==> config.mk <==
export PLATFORM = ihp-sg13g2
export DESIGN_NAME = sm3_pad_strm
export DESIGN_NICKNAME = d
export VERILOG_FILES = /design/src/rtl/sm3_pad_strm.sv
export SDC_FILE = /design/constraint.sdc
export NUM_CORES = 1
export LEC_CHECK = 0
export ABC_AREA = 1
export BUFFER_PORTS_ARGS = -buffer_cell sg13g2_buf_1
export CORE_MARGIN = 24
export CORE_UTILIZATION = 58
export DETAILED_ROUTE_END_ITERATION = 12
export HOLD_SLACK_MARGIN = 0.08
export PLACE_DENSITY = 0.83
export REMOVE_ABC_BUFFERS = 1
export SLEW_MARGIN = 25
export SYNTH_ARGS = -nofsm -noshare
export SYNTH_HDL_FRONTEND = slang
export SYNTH_SLANG_ARGS = --single-unit
==> constraint.sdc <==
create_clock -name clk -period 2.2 [get_ports clk]
set_clock_uncertainty 0.2 [all_clocks]
set_input_delay 0 -clock clk [delete_from_list [all_inputs] [get_ports clk]]
set_output_delay 0 -clock clk [all_outputs]
set_load 0.02 [all_outputs]
==> src/rtl/sm3_pad_strm.sv <==
// SM3 message padder: turns 32/64-bit big-endian input beats into padded 32-bit words
// (0x80 marker, zero fill, 64-bit bit length). Define SM3_PAD_ERR_CHK_EN for a sticky mask-protocol error flag.
module sm3_pad_strm #(
  parameter int INPT_DW     = 32,
  parameter int INPT_BYTE_W = INPT_DW / 8
) (
  input  logic                   clk,
  input  logic                   rst,
  input  logic [INPT_DW-1:0]     msg_inpt_d,
  input  logic [INPT_BYTE_W-1:0] msg_inpt_vld_byte,
  input  logic                   msg_inpt_vld,
  output logic                   msg_inpt_rdy,
  input  logic                   msg_inpt_lst,
  output logic [31:0]            pad_otpt_d,
  output logic                   pad_otpt_vld,
  input  logic                   pad_otpt_rdy,
  output logic                   pad_otpt_blk_lst,
  output logic                   pad_otpt_msg_lst,
  output logic                   pad_err
);

  typedef enum logic [1:0] {ST_DATA, ST_PAD, ST_LEN_H, ST_LEN_L} st_e;

  st_e         st_q, st_d;
  logic [3:0]  idx_q, idx_d;
  logic [60:0] cnt_q, cnt_d;
  logic        need80_q, need80_d;
  logic        pend_q, pend_d;
  logic [31:0] pend_w_q, pend_w_d;
  logic [2:0]  pend_nb_q, pend_nb_d;
  logic        pend_lst_q, pend_lst_d;
  logic        o_vld_q, o_vld_d;
  logic [31:0] o_w_q, o_w_d;
  logic        o_blk_q, o_blk_d;
  logic        o_msg_q, o_msg_d;

  logic [31:0] beat_hi, beat_lo;
  logic [3:0]  mask_hi, mask_lo;
  logic        two_words;
  logic        ld_ok, acc, ld, ld_msg;
  logic [31:0] ld_w;
  logic        cur_go, cur_lst;
  logic [31:0] cur_w;
  logic [2:0]  cur_nb;
  logic [63:0] len_bits;

  function automatic logic [2:0] popcnt4(input logic [3:0] m);
    return 3'(m[0]) + 3'(m[1]) + 3'(m[2]) + 3'(m[3]);
  endfunction

  // Keep the nb leading bytes, place the 0x80 marker in the next byte, zero the rest.
  function automatic logic [31:0] pad_word(input logic [31:0] w, input logic [2:0] nb);
    case (nb)
      3'd1:    return {w[31:24], 8'h80, 16'h0000};
      3'd2:    return {w[31:16], 8'h80, 8'h00};
      3'd3:    return {w[31:8], 8'h80};
      default: return 32'h8000_0000;
    endcase
  endfunction

  if (INPT_DW == 64) begin : g_dw64
    assign beat_hi   = msg_inpt_d[63:32];
    assign beat_lo   = msg_inpt_d[31:0];
    assign mask_hi   = msg_inpt_vld_byte[7:4];
    assign mask_lo   = msg_inpt_vld_byte[3:0];
    assign two_words = 1'b1;
  end else begin : g_dw32
    assign beat_hi   = msg_inpt_d[31:0];
    assign beat_lo   = '0;
    assign mask_hi   = msg_inpt_vld_byte[3:0];
    assign mask_lo   = '0;
    assign two_words = 1'b0;
  end

  assign ld_ok        = !o_vld_q || pad_otpt_rdy;
  assign msg_inpt_rdy = !rst && (st_q == ST_DATA) && !pend_q && ld_ok;
  assign acc          = msg_inpt_vld && msg_inpt_rdy;
  assign len_bits     = {cnt_q, 3'b000};

  always_comb begin
    st_d       = st_q;
    idx_d      = idx_q;
    cnt_d      = cnt_q;
    need80_d   = need80_q;
    pend_d     = pend_q;
    pend_w_d   = pend_w_q;
    pend_nb_d  = pend_nb_q;
    pend_lst_d = pend_lst_q;
    o_vld_d    = o_vld_q;
    o_w_d      = o_w_q;
    o_blk_d    = o_blk_q;
    o_msg_d    = o_msg_q;
    ld         = 1'b0;
    ld_w       = '0;
    ld_msg     = 1'b0;
    cur_go     = acc;
    cur_w      = beat_hi;
    cur_nb     = popcnt4(mask_hi);
    cur_lst    = msg_inpt_lst && (mask_lo == 4'h0);
    if (pend_q) begin
      cur_go  = ld_ok;
      cur_w   = pend_w_q;
      cur_nb  = pend_nb_q;
      cur_lst = pend_lst_q;
    end

    // A 64-bit beat whose low word still carries bytes parks that word for the next slot.
    if (acc) begin
      cnt_d = cnt_q + 61'(popcnt4(mask_hi)) + 61'(popcnt4(mask_lo));
      if (two_words && !cur_lst) begin
        pend_d     = 1'b1;
        pend_w_d   = beat_lo;
        pend_nb_d  = popcnt4(mask_lo);
        pend_lst_d = msg_inpt_lst;
      end
    end

    case (st_q)
      ST_DATA: begin
        if (cur_go) begin
          if (pend_q) pend_d = 1'b0;
          if (!cur_lst) begin
            ld   = 1'b1;
            ld_w = cur_w;
          end else if (cur_nb == 3'd0) begin
            st_d     = ST_PAD;
            need80_d = 1'b1;
          end else if (cur_nb[2]) begin
            ld       = 1'b1;
            ld_w     = cur_w;
            st_d     = ST_PAD;
            need80_d = 1'b1;
          end else begin
            ld       = 1'b1;
            ld_w     = pad_word(cur_w, cur_nb);
            st_d     = (idx_q == 4'd13) ? ST_LEN_H : ST_PAD;
            need80_d = 1'b0;
          end
        end
      end
      ST_PAD: begin
        if (ld_ok) begin
          ld       = 1'b1;
          ld_w     = need80_q ? 32'h8000_0000 : 32'h0;
          need80_d = 1'b0;
          if (idx_q == 4'd13) st_d = ST_LEN_H;
        end
      end
      ST_LEN_H: begin
        if (ld_ok) begin
          ld   = 1'b1;
          ld_w = len_bits[63:32];
          st_d = ST_LEN_L;
        end
      end
      ST_LEN_L: begin
        if (ld_ok) begin
          ld     = 1'b1;
          ld_w   = len_bits[31:0];
          ld_msg = 1'b1;
          st_d   = ST_DATA;
          cnt_d  = '0;
        end
      end
      default: st_d = ST_DATA;
    endcase

    if (ld) begin
      o_vld_d = 1'b1;
      o_w_d   = ld_w;
      o_blk_d = (idx_q == 4'd15);
      o_msg_d = ld_msg;
      idx_d   = idx_q + 4'd1;
    end else if (o_vld_q && pad_otpt_rdy) begin
      o_vld_d = 1'b0;
    end
  end

  always_ff @(posedge clk) begin
    if (rst) begin
      st_q     <= ST_DATA;
      idx_q    <= '0;
      cnt_q    <= '0;
      need80_q <= 1'b0;
      pend_q   <= 1'b0;
      o_vld_q  <= 1'b0;
      o_w_q    <= '0;
      o_blk_q  <= 1'b0;
      o_msg_q  <= 1'b0;
    end else begin
      st_q     <= st_d;
      idx_q    <= idx_d;
      cnt_q    <= cnt_d;
      need80_q <= need80_d;
      pend_q   <= pend_d;
      o_vld_q  <= o_vld_d;
      o_w_q    <= o_w_d;
      o_blk_q  <= o_blk_d;
      o_msg_q  <= o_msg_d;
    end
  end

  always_ff @(posedge clk) begin
    pend_w_q   <= pend_w_d;
    pend_nb_q  <= pend_nb_d;
    pend_lst_q <= pend_lst_d;
  end

  assign pad_otpt_d       = o_w_q;
  assign pad_otpt_vld     = o_vld_q;
  assign pad_otpt_blk_lst = o_blk_q;
  assign pad_otpt_msg_lst = o_msg_q;

`ifdef SM3_PAD_ERR_CHK_EN
  // A legal mask inverted is a run of low-order ones, so inv & (inv+1) is zero.
  logic [INPT_BYTE_W-1:0] inv_mask, inv_inc;
  logic                   mask_bad, err_q, err_d;
  assign inv_mask = ~msg_inpt_vld_byte;
  assign inv_inc  = inv_mask + INPT_BYTE_W'(1);
  assign mask_bad = ((inv_mask & inv_inc) != '0) || (!msg_inpt_lst && (msg_inpt_vld_byte != '1));
  assign err_d    = err_q || (acc && mask_bad);
  always_ff @(posedge clk) begin
    if (rst) err_q <= 1'b0;
    else     err_q <= err_d;
  end
  assign pad_err = err_q;
`else
  assign pad_err = 1'b0;
`endif

endmodule

==> flow_results.org, run 1 <==
** Run status
- Outcome :: complete, but fails checks
- Failing checks :: max-fanout violations

** Placed design
- Number of buffer cells added on primary ports :: 76
- Counting tap cells, the placed design contains a total of 932 instances.
- HPWL reported at the end of detailed placement :: 19.4 mm
- Routability cong. :: 0.527

** Power and ir drop
- In this run the power spent charging and discharging nets is 0.860 mW.
- Overall power consumption :: 4.30 mW
- The worst-case IR drop observed on VDD is 6560 µV.
- Logic gate share of total power :: 13.0%
- Sequential cell fraction of total power :: 62.5%
- Sw Ratio :: 20.0%
- Clock share of power :: 24.5%
- Leakage power total :: 306 nW
- In this run the power density over the cells is 315 mW/mm².
- Cell internal power was estimated by the tool at 3.44 mW.

** Final layout
- For this run, the share of the core covered by cells in the final layout is 79.9%.
- Of the cells placed in the final design, the portion with a size suffix greater than 1 is 5.90%.
- Final Instance Count excl. Fillers :: 1051
- Antenna cells :: 0
- Post-layout net count :: 1085
- Layout-stage area growth over the synthesis result :: 32.8%

** Floorplanning
- Once the floorplan was initialized, standard cells occupied 60.2% of the core.
- The die is 181 µm wide.
- Well-Tap Cells :: 0
- Area of the die :: 0.0328 mm²
- Area inside the core boundary :: 0.0171 mm²
- Vertical die dimension :: 181 µm
- The floorplan has 34 rows.
- I/O pins :: 78

** Routing
- In this run the remaining antenna-violating nets after routing total 0.
- Length of the first detailed-routing pass in iterations :: 5
- Detailed Route Iter0 Violations :: 450
- Overall via count from detail_route :: 6302
- Using the TritonRoute via totals, the vias-per-cell ratio works out to 6.00.
- For this run, design rule violations remaining after detail routing come to 0.
- After detailed routing, the average wire length per cell comes to 25.1 µm.
- Total length of routed wires :: 26.4 mm

** GRT
- Global routing used 10.7% of the available tracks.
- Antenna violations before repair :: 0
- Global routing finished with a remaining overflow of 0.
- The via count of the first global-routing pass came to 6009.
- Entering global routing, the biggest net connects 17 pins.
- The first global-routing pass estimated 41.1 mm of wire.

** Worst setup path
- Tracing the worst setup path back leads to its startpoint at msg_inpt_vld_byte[3].
- The setup path with the least slack is of type input pin to flip-flop.
- STA classifies the critical path endpoint as a flip-flop.
- The worst register-to-register path has a depth of 14.
- In this design, the largest share of critical-path delay is due to simple AND/OR/NAND/NOR gates.
- Reg-to-reg setup timing slack :: 40 ps
- The signal on the critical path passes through dlygate4sd3_1 > buf_1 > nand3_1 > buf_1 > nand2_1 > nand2b_1 > nand2_2 > nor2_2 > nand4_1 > nand2_2 > nand4_1 > nor3_2 > nand2_2 > nor2_2 > nand4_1 > buf_2 > nand2_1 > nand2_1 > nor2_1.
- Among all stages on the critical path, the largest delay is contributed by dlygate4sd3_1.
- Critical path endpoint :: cnt_q[54]
- Data on the critical path arrives at its endpoint at 2210 ps.
- Required time of the critical path :: 2220 ps
- Of all nets on the critical path, the largest fanout is 5.
- The endpoint identified for the worst register-to-register timing path is cnt_q[54].
- The critical path crosses 19 cells after its start point.
- On the worst path, the slowest cell contributes a delay of 360 ps.
- CP bufs+invs :: 4
- Origin of the critical flop-to-flop path :: st_q[1]
- Crit start category :: input pin

** STA
- Max Slew Vio Count :: 0
- Worst slew margin relative to its limit :: 86.1%
- Adding up every negative setup slack in the final design gives 0 ps.
- At the pin with the least slew margin, the transition time is 347 ps.
- The number of hold-slack violations in the final timing report was 0.
- Fmax :: 0.457 GHz
- Final setup fails :: 0
- The worst path needs 2190 ps of the cycle, external delays included.
- Period utilization :: 99.4%
- The tightest hold path in the finished design has a slack of 95.3 ps.
- Max-fanout violation count :: 1

** Flow run
- Across the run, the number of max-cap violations was 0.

** Synth
- Mux share of post-synthesis cell area :: 0%
- After technology mapping, the gate count stands at 719.
- Summing the areas of all compound-gate instances in the mapped netlist gives 13.8% of the synthesized area.
- After synthesis, the netlist uses 30 different library cells.
- Fraction of synthesized cell area in xor and xnor cells :: 1.27%
- Sequential elements use 49.1% of the synthesized area.
- The synthesized design contains 103 register bits.
- Synthesized area per cell :: 14.3 µm²
- The synthesized netlist devotes 29.0% of its cell area to simple gates.
- Combinational family with the most area after synthesis :: simple AND/OR/NAND/NOR gates
- Synth warnings :: 4
- The synthesized netlist occupies a cell area of 0.0103 mm².

** Clocking
- CTS clk-pin slew, worst paths :: 40 ps
- Bufs on Longest Clock Path :: 2
- The clock drives 103 sinks.
- Clock latency on the worst-skew pair, taken at its later pin, is 340 ps.
- Clock tree synthesis inserted a total of 17 buffers.
- Root Buffer Master :: buf_4
- H-tree depth reported by CTS :: 4
- TritonCTS built the clock tree.

** Worst hold path
- Kind of path behind the tightest hold check :: input pin to flip-flop
[per-layer routing]
metal   wire length [µm]  part of all wire, %  track usage (%)
Metal5               121                 0.46                0
Metal4              2330                  8.8            0.512
Metal3             10800                   41             15.8
Metal2             13100                   50             27.9
[synth_stat cells]
master / number / area share (%)
nand2b_1: 6 / 0.53
a21o_1: 1 / 0.12
buf_1: 22 / 1.6
tielo: 1 / 0.071
or2_1: 1 / 0.088
inv_2: 4 / 0.28
nand3_1: 28 / 2.5
dfrbpq_1: 103 / 49
xnor2_1: 5 / 0.71
nand4_1: 14 / 1.5
inv_1: 83 / 4.4
a21oi_1: 71 / 6.3
nor2b_1: 27 / 2.4
a221oi_1: 19 / 2.7
nand2_2: 9 / 0.95
nor4_1: 7 / 0.74
a22oi_1: 17 / 1.8
buf_2: 1 / 0.088
buf_4: 3 / 0.42
nor2_2: 5 / 0.53
o21ai_1: 33 / 2.9
nor3_1: 59 / 5.2
and2_1: 9 / 0.79
nand2_1: 83 / 5.9
nor2_1: 91 / 6.4
tiehi: 1 / 0.071
and3_1: 9 / 1.1
nand2b_2: 1 / 0.14
nor3_2: 2 / 0.32
xor2_1: 4 / 0.56
[layout make-up]
class	instances	area (µm²)
clock inverters	9	49.0
fillers	663	3430
multi-input cells	501	4570
inverters	87	488
tie cells	104	755
clock buffers	17	392
repair buffers	230	2350
flip-flops and latches	103	5050
[stage by stage]
stage,cell area (µm²),setup slack (ps)
after CTS,13400,18.5
after floorplan,10800,-722
after global placement,11800,52.9
final,13700,13.1
after global routing,13700,-125
after detailed placement,11800,-101
[power by group through the flow]
stage	clock network (mW)	logic [mW]	registers [mW]
finish	1.05	0.560	2.69
global route	1.13	0.615	2.69
floorplan	0	0.216	2.75
CTS	1.07	0.531	2.69
global placement	0	0.433	2.71
detailed placement	0	0.446	2.71
[flip-flops by register name (all words and copies together) (netlist names)]
signal	flops
need80_q	1
pad_otpt_blk_lst	1
st_q	2
pad_otpt_d	32
pad_otpt_vld	1
cnt_q	61
idx_q	4
pad_otpt_msg_lst	1
[worst min-delay path by stage]
| stage | cells past startpoint | slack [ps] | end | from |
|---|---|---|---|---|
| after floorplan | 1 | -150 | msg_inpt_rdy | rst |
| after global placement | 3 | -20 | pad_otpt_d[12] | msg_inpt_d[12] |
| after detailed placement | 3 | 2 | pad_otpt_d[8] | msg_inpt_d[8] |
| after CTS | 4 | 80 | pad_otpt_d[9] | msg_inpt_d[9] |
| after global routing | 4 | 80 | pad_otpt_d[9] | msg_inpt_d[9] |
| final | 4 | 100 | pad_otpt_d[9] | msg_inpt_d[9] |
[timing repair]
action,4_1_cts,5_1_grt
setup endpoints to repair,5,47
endpoints found under the hold margin,67,0
pin swaps,2,20
setup buffers,1,22
resized for setup,3,16
gates cloned,0,0
hold buffers,70,0
[cells by family after synthesis]
group / count (synthesis)
and+or+nand+nor: 351
AOI/OAI and AO/OA: 141
buffers and inverters: 113
DFF: 103
xor gates and xnor gates: 9
other: 2
[tightest hold or removal path, cell delays in order]
cell and delay (ps):
dlygate4sd3_1 360, buf_1 80, a22oi_1 80, a21oi_1 80
[layout by cell type (no fill, tap or decap), types with 9 or more instances in the layout]
master,count
a21oi_1,71
a221oi_1,19
a22oi_1,17
and3_1,9
buf_1,151
buf_8,17
dfrbpq_1,101
dlygate4sd3_1,70
inv_1,90
nand2_1,79
nand2_2,13
nand3_1,28
nand4_1,14
nor2_1,88
nor2b_1,25
nor3_1,58
o21ai_1,33
tiehi,103
Power figures use the tool's default switching activity.
==> inputs of run 2 (changes only) <==
--- a/config.mk
+++ b/config.mk
@@ -5,13 +5,12 @@
 export SDC_FILE = /design/constraint.sdc
 export NUM_CORES = 1
 export LEC_CHECK = 0
-export ABC_AREA = 1
 export BUFFER_PORTS_ARGS = -buffer_cell sg13g2_buf_1
 export CORE_MARGIN = 24
-export CORE_UTILIZATION = 58
+export CORE_UTILIZATION = 59
 export DETAILED_ROUTE_END_ITERATION = 12
-export HOLD_SLACK_MARGIN = 0.08
-export PLACE_DENSITY = 0.83
+export PLACE_DENSITY = 0.84
+export RECOVER_POWER = 25
 export REMOVE_ABC_BUFFERS = 1
 export SLEW_MARGIN = 25
 export SYNTH_ARGS = -nofsm -noshare
==> run 2 against run 1 <==
Effect of this change: the flow still finishes with violations (max-fanout violations); register-to-register slack improved by 70 ps; via count down 8.0%; critical path depth is 11 lower; sequential power shrank 3%; wire length decreased by 9.4%; synthesized cell count decreased by 6.1%; total power shrank 7.7%; clock power about the same; count of clock-buffer cells in the layout did not move; sequential share of layout area increased by 0.74 points; cell count decreased by 10%.
==> flow_results.org, run 2 <==
** Run status
- The run finished, with violations left.
- The final reports fail on max-fanout violations.

** Clocking
- # Post-CTS Setup Buffers :: 0
- TritonCTS built the clock tree.
- Clock tree synthesis found a total of 103 sinks.
- Clock buffers created by TritonCTS :: 17
- Later-pin clock latency in the skew report :: 340 ps
- CTS clk-pin slew, worst paths :: 40 ps
- H-tree depth reported by CTS :: 4
- The root buffer cell chosen for the clock tree is buf_4.
- Bufs on Longest Clock Path :: 2

** STA
- Final Hold Violating Endpoints :: 0
- Fmax :: 0.479 GHz
- Worst slew margin relative to its limit :: 80.0%
- Setup ws final :: 113 ps
- Total negative slack for setup checks :: 0 ps
- Slew @ Worst Pin :: 502 ps
- The clock period could shrink to 2090 ps.
- Setup repair after global routing left no endpoint under its margin.
- Final setup fails :: 0
- The final number of max-transition violations is 0.
- Max-fanout violation count :: 1
- Period utilization :: 94.9%

** Worst hold path
- Source of the worst hold timing path :: msg_inpt_d[10]
- For hold timing, the worst endpoint is pad_otpt_d[10].
- Worst hold path stage count :: 4
- The path class of the tightest hold or removal check is input pin to flip-flop.

** Worst setup path
- Reg2Reg Capture Point :: pad_otpt_d[23]
- Data on the critical path arrives at its endpoint at 2110 ps.
- The worst setup path is of the flip-flop to flip-flop kind.
- Crit start category :: flip-flop
- The worst setup path is captured at a flip-flop.
- At the worst endpoint, the required time is 2220 ps.
- In this run the critical register-to-register path is launched from st_q[1].
- Measured in cells, the most critical reg-to-reg path has a length of 8.
- The setup check on the worst reg-to-reg path leaves a slack of 110 ps.
- Highest net fanout along the worst path :: 8

** GRT
- Overall global routing resource usage :: 9.75%
- Summed over all layers, the global routing overflow is 0.
- Entering global routing, the biggest net connects 17 pins.
- First-pass GRT wire length :: 38.1 mm
- The via count of the first global-routing pass came to 5858.
- Antenna violations before repair :: 0

** Floorplanning
- Area of the die :: 0.0335 mm²
- The floorplan has 35 rows.
- Chip Width :: 183 µm
- Initial cell density of the core :: 60.3%
- I/O pins :: 78
- Area inside the core boundary :: 0.0178 mm²
- Well-Tap Cells :: 0
- From bottom edge to top edge, the die measures 183 µm.

** Placed design
- At the end of routability-driven placement, the weighted congestion stood at 0.523.
- Number of buffer cells added on primary ports :: 76
- Post-placement cell count :: 857
- At the placement stage, the worst setup path has a slack of 251 ps.
- HPWL reported at the end of detailed placement :: 18.2 mm

** Synth
- Yosys printed 4 warnings.
- Of all cell types, the one taking the most synthesized area is dfrbpq_1.
- Synthesis-stage register bit count :: 103
- Synthesis instantiated 33 different standard cells from the library.
- In the synthesized netlist the dominant register cell turns out to be dfrbpq_1.
- Proportion of synthesized chip area in sequential cells :: 46.9%
- By instance count, the leading cell after synthesis is dfrbpq_1.
- Synthesized area per cell :: 16.0 µm²
- By area the synthesized netlist is led by dfrbpq_1 47%, a221oi_1 5.4%, nor2_1 4.7%.
- Fraction of synthesized cell area taken by the top area cell type :: 46.9%
- Counting every instance in the synthesized netlist gives 675.
- The commonest cells after synthesis are 103 x dfrbpq_1, 69 x nor2_1, 49 x nand2_1.
- The cell area that synthesis handed to floorplanning was 0.0108 mm².

** Routing
- The first detailed-routing pass took 4 iterations.
- For this block, the initial DRC count from the detailed router was 435.
- After detailed routing, the average wire length per cell comes to 25.4 µm.
- Via count normalized by instance count :: 6.15
- Detailed routing inserted a total of 5799 vias.
- Wires add up to 23.9 mm.
- For this run, design rule violations remaining after detail routing come to 0.
- In this run the remaining antenna-violating nets after routing total 0.

** Power and ir drop
- Cell Pwr Density :: 297 mW/mm²
- IR drop worst, VDD :: 4460 µV
- Summing internal, switching and leakage power gives 3.97 mW.
- Summed over all cells, the static leakage comes to 357 nW.

** Final layout
- The register with the most flip-flops in the layout has 61 of them.
- Layout-stage area growth over the synthesis result :: 24.2%
- Of the cells placed in the final design, the portion with a size suffix greater than 1 is 2.97%.
- Post-layout net count :: 977
- Most common cell after layout, fill and taps aside :: buf_1
- Final standard cell utilization of the core :: 75.0%
- Leading cell types in the layout, fill and taps excluded :: 138 x buf_1, 103 x dfrbpq_1, 103 x tiehi
- cnt_q holds more flip-flops than any other register.
- The number of antenna diodes in the final layout is 0.
- Final Instance Count excl. Fillers :: 943

** Flow run
- Max-cap violations in this run came to 0.
[run 2: cell types whose count changed after synthesis, sizes merged, moves of 24 or more]
cell / change
nand2: -43
a21oi: -26
nor3: -50
inv: -59
buf: +37
xor2: +25
nor2: -26
nand4: +24
[run 2: per-layer routing]
| metal | global-route usage (%) | routed length (µm) | vias to the layer above |
|---|---|---|---|
| Metal2 | 25.9 | 12800 | 2670 |
| Metal5 | 0 | 10 | - |
| Metal4 | 0.388 | 1200 | 4 |
| Metal3 | 14.1 | 9910 | 224 |
| Metal1 | - | - | 2901 |
[run 2: kinds of logic after synthesis]
| family | after synthesis | synth area share (%) |
|---|---|---|
| compound gates | 138 | 14.0 |
| xor+xnor | 43 | 5.80 |
| buf+inv | 91 | 7.13 |
| flops | 103 | 46.9 |
| mux | 5 | 0.843 |
| other cells | 2 | 0.135 |
| simple gates | 293 | 25.3 |
[run 2: through the flow]
step / instance area [µm²] / hold WS, ps
final: 13400 / 38.4
after CTS: 13400 / 14.7
after global routing: 13400 / 25.6
after detailed placement: 11900 / -20.6
after floorplan: 10900 / -147
after global placement: 11900 / -25.4
[run 2: power by group]
part	switching (mW)	internal [mW]	total, mW
combinational	0.190	0.145	0.335
clock	0.472	0.562	1.03
sequential	0.0164	2.58	2.60
total	0.678	3.29	3.97
[run 2: final cells by class]
class	count	area (µm²)
flip-flops and latches	103	5050
multi-input cells	479	4960
fillers	785	4470
repair buffers	203	2030
tie cells	104	755
clock buffers	17	392
inverters	28	152
clock inverters	9	49.0
[run 2: repair_timing]
item,in CTS,in global routing
endpoints found under the setup margin,0,11
hold endpoints to repair,40,0
resized for setup,0,5
hold buffers,60,0
[run 2: worst max-delay path by stage]
stage | startpoint | end | slack [ps] | cells after the start
detailed placement | cnt_q[14] | cnt_q[36] | 250 | 7
floorplan | cnt_q[1] | cnt_q[32] | -760 | 6
global placement | cnt_q[1] | cnt_q[39] | 350 | 10
finish | st_q[1] | pad_otpt_d[23] | 110 | 8
CTS | st_q[0] | pad_otpt_d[16] | 10 | 8
global route | st_q[1] | pad_otpt_d[6] | 7 | 8
[run 2: critical path: stages, from the launching register on]
cell and delay (ps):
dfrbpq_1 250, nor2_2 120, nand3_1 150, buf_1 160, o21ai_1 370, nand2_1 110, a221oi_1 140, nor3_1 80
dlygate4sd3_1 390
==> inputs of run 3 (changes only) <==
--- a/config.mk
+++ b/config.mk
@@ -6,7 +6,6 @@
 export NUM_CORES = 1
 export LEC_CHECK = 0
 export BUFFER_PORTS_ARGS = -buffer_cell sg13g2_buf_1
-export CORE_MARGIN = 24
 export CORE_UTILIZATION = 59
 export DETAILED_ROUTE_END_ITERATION = 12
 export PLACE_DENSITY = 0.84
==> run 3 against run 2 <==
Effect of this change: the flow still finishes with violations (max-fanout violations); critical endpoint is now pad_otpt_d[31]; wire length fell by 3.7%; die area down 14%; non-clock buffer count decreased by 6; largest cell class unchanged; sequential power is essentially flat.
==> flow_results.org, run 3 (synthesis results as in run 2) <==
** GRT
- First-pass GRT wire length :: 36.7 mm
- Antenna violations before repair :: 0
- Via count of the first global-routing pass :: 5705
- Overall global routing resource usage :: 11.0%
- Maximum number of pins on one net before global-route repair :: 17
- For this run the aggregate overflow at the end of global routing stands at 0.

** Routing
- Routed Antenna Nets :: 0
- For this run, design rule violations remaining after detail routing come to 0.
- Detailed Route Iter0 Violations :: 493
- After detailed routing, the total wire length is 23.0 mm.
- Wire length on Metal2 :: 12.3 mm
- In the routed layout, each cell is associated on average with a via count of 6.13.
- Overall via count from detail_route :: 5744
- Mean routed wirelength per cell :: 24.6 µm
- Detailed routing placed a total of 1.47 mm of wire on Metal4.
- Before antenna repair, the detailed router went through 5 iterations.
- Amount of wire on Metal3 after detailed routing :: 9.24 mm

** STA
- The max-fanout violation count was 1.
- Worst slew margin relative to its limit :: 83.1%
- Setup violations remaining at the end of the flow were counted as 0.
- Max Slew Vio Count :: 0
- Setup repair after global routing left no endpoint under its margin.
- In the finished design, the share of the clock period the worst path needs comes to 93.2%.
- For the pin with the worst max-slew slack, the measured transition is 424 ps.
- Final Hold Violating Endpoints :: 0
- Counting I/O delays and the setup requirement, the final critical path takes 2050 ps.
- Fmax :: 0.488 GHz
- Summed over all failing endpoints, the final setup total negative slack is 0 ps.
- Final hold slack :: 28.1 ps

** Final layout
- Layout-stage area growth over the synthesis result :: 23.6%
- More flip-flops sit in one register than any other, and that register is cnt_q.
- Of the cells placed in the final design, the portion with a size suffix greater than 1 is 3.42%.
- The number of antenna diodes in the final layout is 0.
- Post-layout net count :: 971
- The library cell used most frequently in the layout, excluding fill and tap cells, is buf_1.
- Leading cell types in the layout, fill and taps excluded :: 132 x buf_1, 103 x dfrbpq_1, 103 x tiehi
- At the end of the flow the core is filled with cells to 74.9%.
- Final Instance Count excl. Fillers :: 937
- The filler cells instantiated in the layout total 775.
- The register with the most flip-flops in the layout has 61 of them.

** Worst setup path
- For the worst flop-to-flop path, the logic depth is 7.
- In this run the worst path has a maximum fanout of 7.
- Required time of the critical path :: 2220 ps
- On the worst path, the slowest cell contributes a delay of 420 ps.
- Category of the critical setup timing path :: flip-flop to flip-flop
- Kind of end point of the critical path :: flip-flop
- Data arrives at the worst endpoint at 2070 ps.
- In this run the critical register-to-register path is captured at pad_otpt_d[31].
- Critical path endpoint :: pad_otpt_d[31]
- Origin of the critical flop-to-flop path :: pad_otpt_vld
- Cell with the largest stage delay on the worst path :: dlygate4sd3_1
- First element of the critical path :: pad_otpt_vld
- Traced cell by cell, the critical path runs through nor2b_1 > or2_1 > nor2b_2 > buf_1 > a221oi_1 > dlygate4sd3_1 > nor2_1.
- The worst setup path is launched from a flip-flop.
- Reg-to-reg setup timing slack :: 150 ps

** Clocking
- For the worst-skew pair, the clock arrives at the later sink with an insertion delay of 340 ps.
- Counting along the longest clock path gives a buffer depth of 2.
- Clock buffers created by TritonCTS :: 17
- CTS clk-pin slew, worst paths :: 40 ps
- Root Buffer Master :: buf_4
- Clock tree from TritonCTS :: done
- H-tree depth reported by CTS :: 4
- Clk sinks :: 103

** Floorplanning
- The initial utilization of the core area, before any placement, comes to 60.6%.
- The die is 170 µm tall.
- After floorplanning, the core was sized to cover 0.0178 mm².
- I/O pins :: 78
- Measured along the x axis, the die boundary spans 170 µm.
- Area of the die :: 0.0289 mm²
- Well-Tap Cells :: 0
- Site row count :: 35

** Worst hold path
- The tightest min-delay check is of the input pin to flip-flop type.

** Power and ir drop
- For this design the ratio of total power to cell area is 297 mW/mm².
- IR drop worst, VDD :: 3820 µV
- For this design the static power due to leakage is 358 nW.

** Run status
- Outcome :: complete, but fails checks
- Failing checks :: max-fanout violations

** Placed design
- Routability cong. :: 0.476
- HPWL reported at the end of detailed placement :: 17.0 mm
- Including well taps, the total number of placed cells is 854.
- During placement, the flow inserted port buffers numbering 76.

** Flow run
- Number of max-capacitance violations reported :: 0
## run 3: area by class of cell
type,count,area (µm²),share of cell area (%)
clock buffers,17,392,2.94
flip-flops and latches,103,5050,37.9
clock inverters,9,49.0,0.368
inverters,28,152,1.14
tie cells,104,755,5.67
multi-input cells,479,4950,37.2
repair buffers,197,1970,14.8
## run 3: power by group
part	switching (mW)	internal, mW	total, mW
Clock	0.471	0.562	1.03
Combinational	0.188	0.140	0.328
Sequential	0.0169	2.58	2.60
## run 3: critical path, delay by kind of cell, from the launching register on
family / cells / cell delay, ps
simple gates: 4 / 760
buf+inv: 2 / 640
flops: 1 / 210
compound gates: 1 / 130
## run 3: stage by stage
stage / setup WS [ps] / power [mW] / instance area [µm²]
6_report: 150 / 3.96 / 13300
2_1_floorplan: -764 / 2.77 / 10900
4_1_cts: 23.0 / 3.96 / 13300
3_5_place_dp: 189 / 2.89 / 11900
3_3_place_gp: 238 / 2.88 / 11900
5_1_grt: 26.8 / 4.07 / 13300
## run 3: timing repair
item                                   in CTS  in global routing
setup endpoints to repair                   0                  2
setup buffers                               0                  2
hold buffers                               55                  0
endpoints found under the hold margin      40                  0
gates resized for setup                     0                  2
## run 3: worst min path at each step
stage / start / end / slack (ps) / cells after the start
floorplan: rst / need80_q / -150 / 1
global placement: msg_inpt_d[20] / pad_otpt_d[20] / -20 / 3
detailed placement: msg_inpt_d[16] / pad_otpt_d[16] / -20 / 3
CTS: msg_inpt_d[22] / pad_otpt_d[22] / 0.8 / 4
global route: msg_inpt_d[22] / pad_otpt_d[22] / 10 / 4
finish: msg_inpt_d[22] / pad_otpt_d[22] / 30 / 4
## run 3: metal layers
layer | up-vias | GRT usage, % | part of all wire, %
Metal1 | 2896 | - | -
Metal2 | 2605 | 29.5 | 53
Metal3 | 241 | 15.4 | 40
Metal4 | 2 | 0.646 | 6.4
Metal5 | - | 0 | 0.087
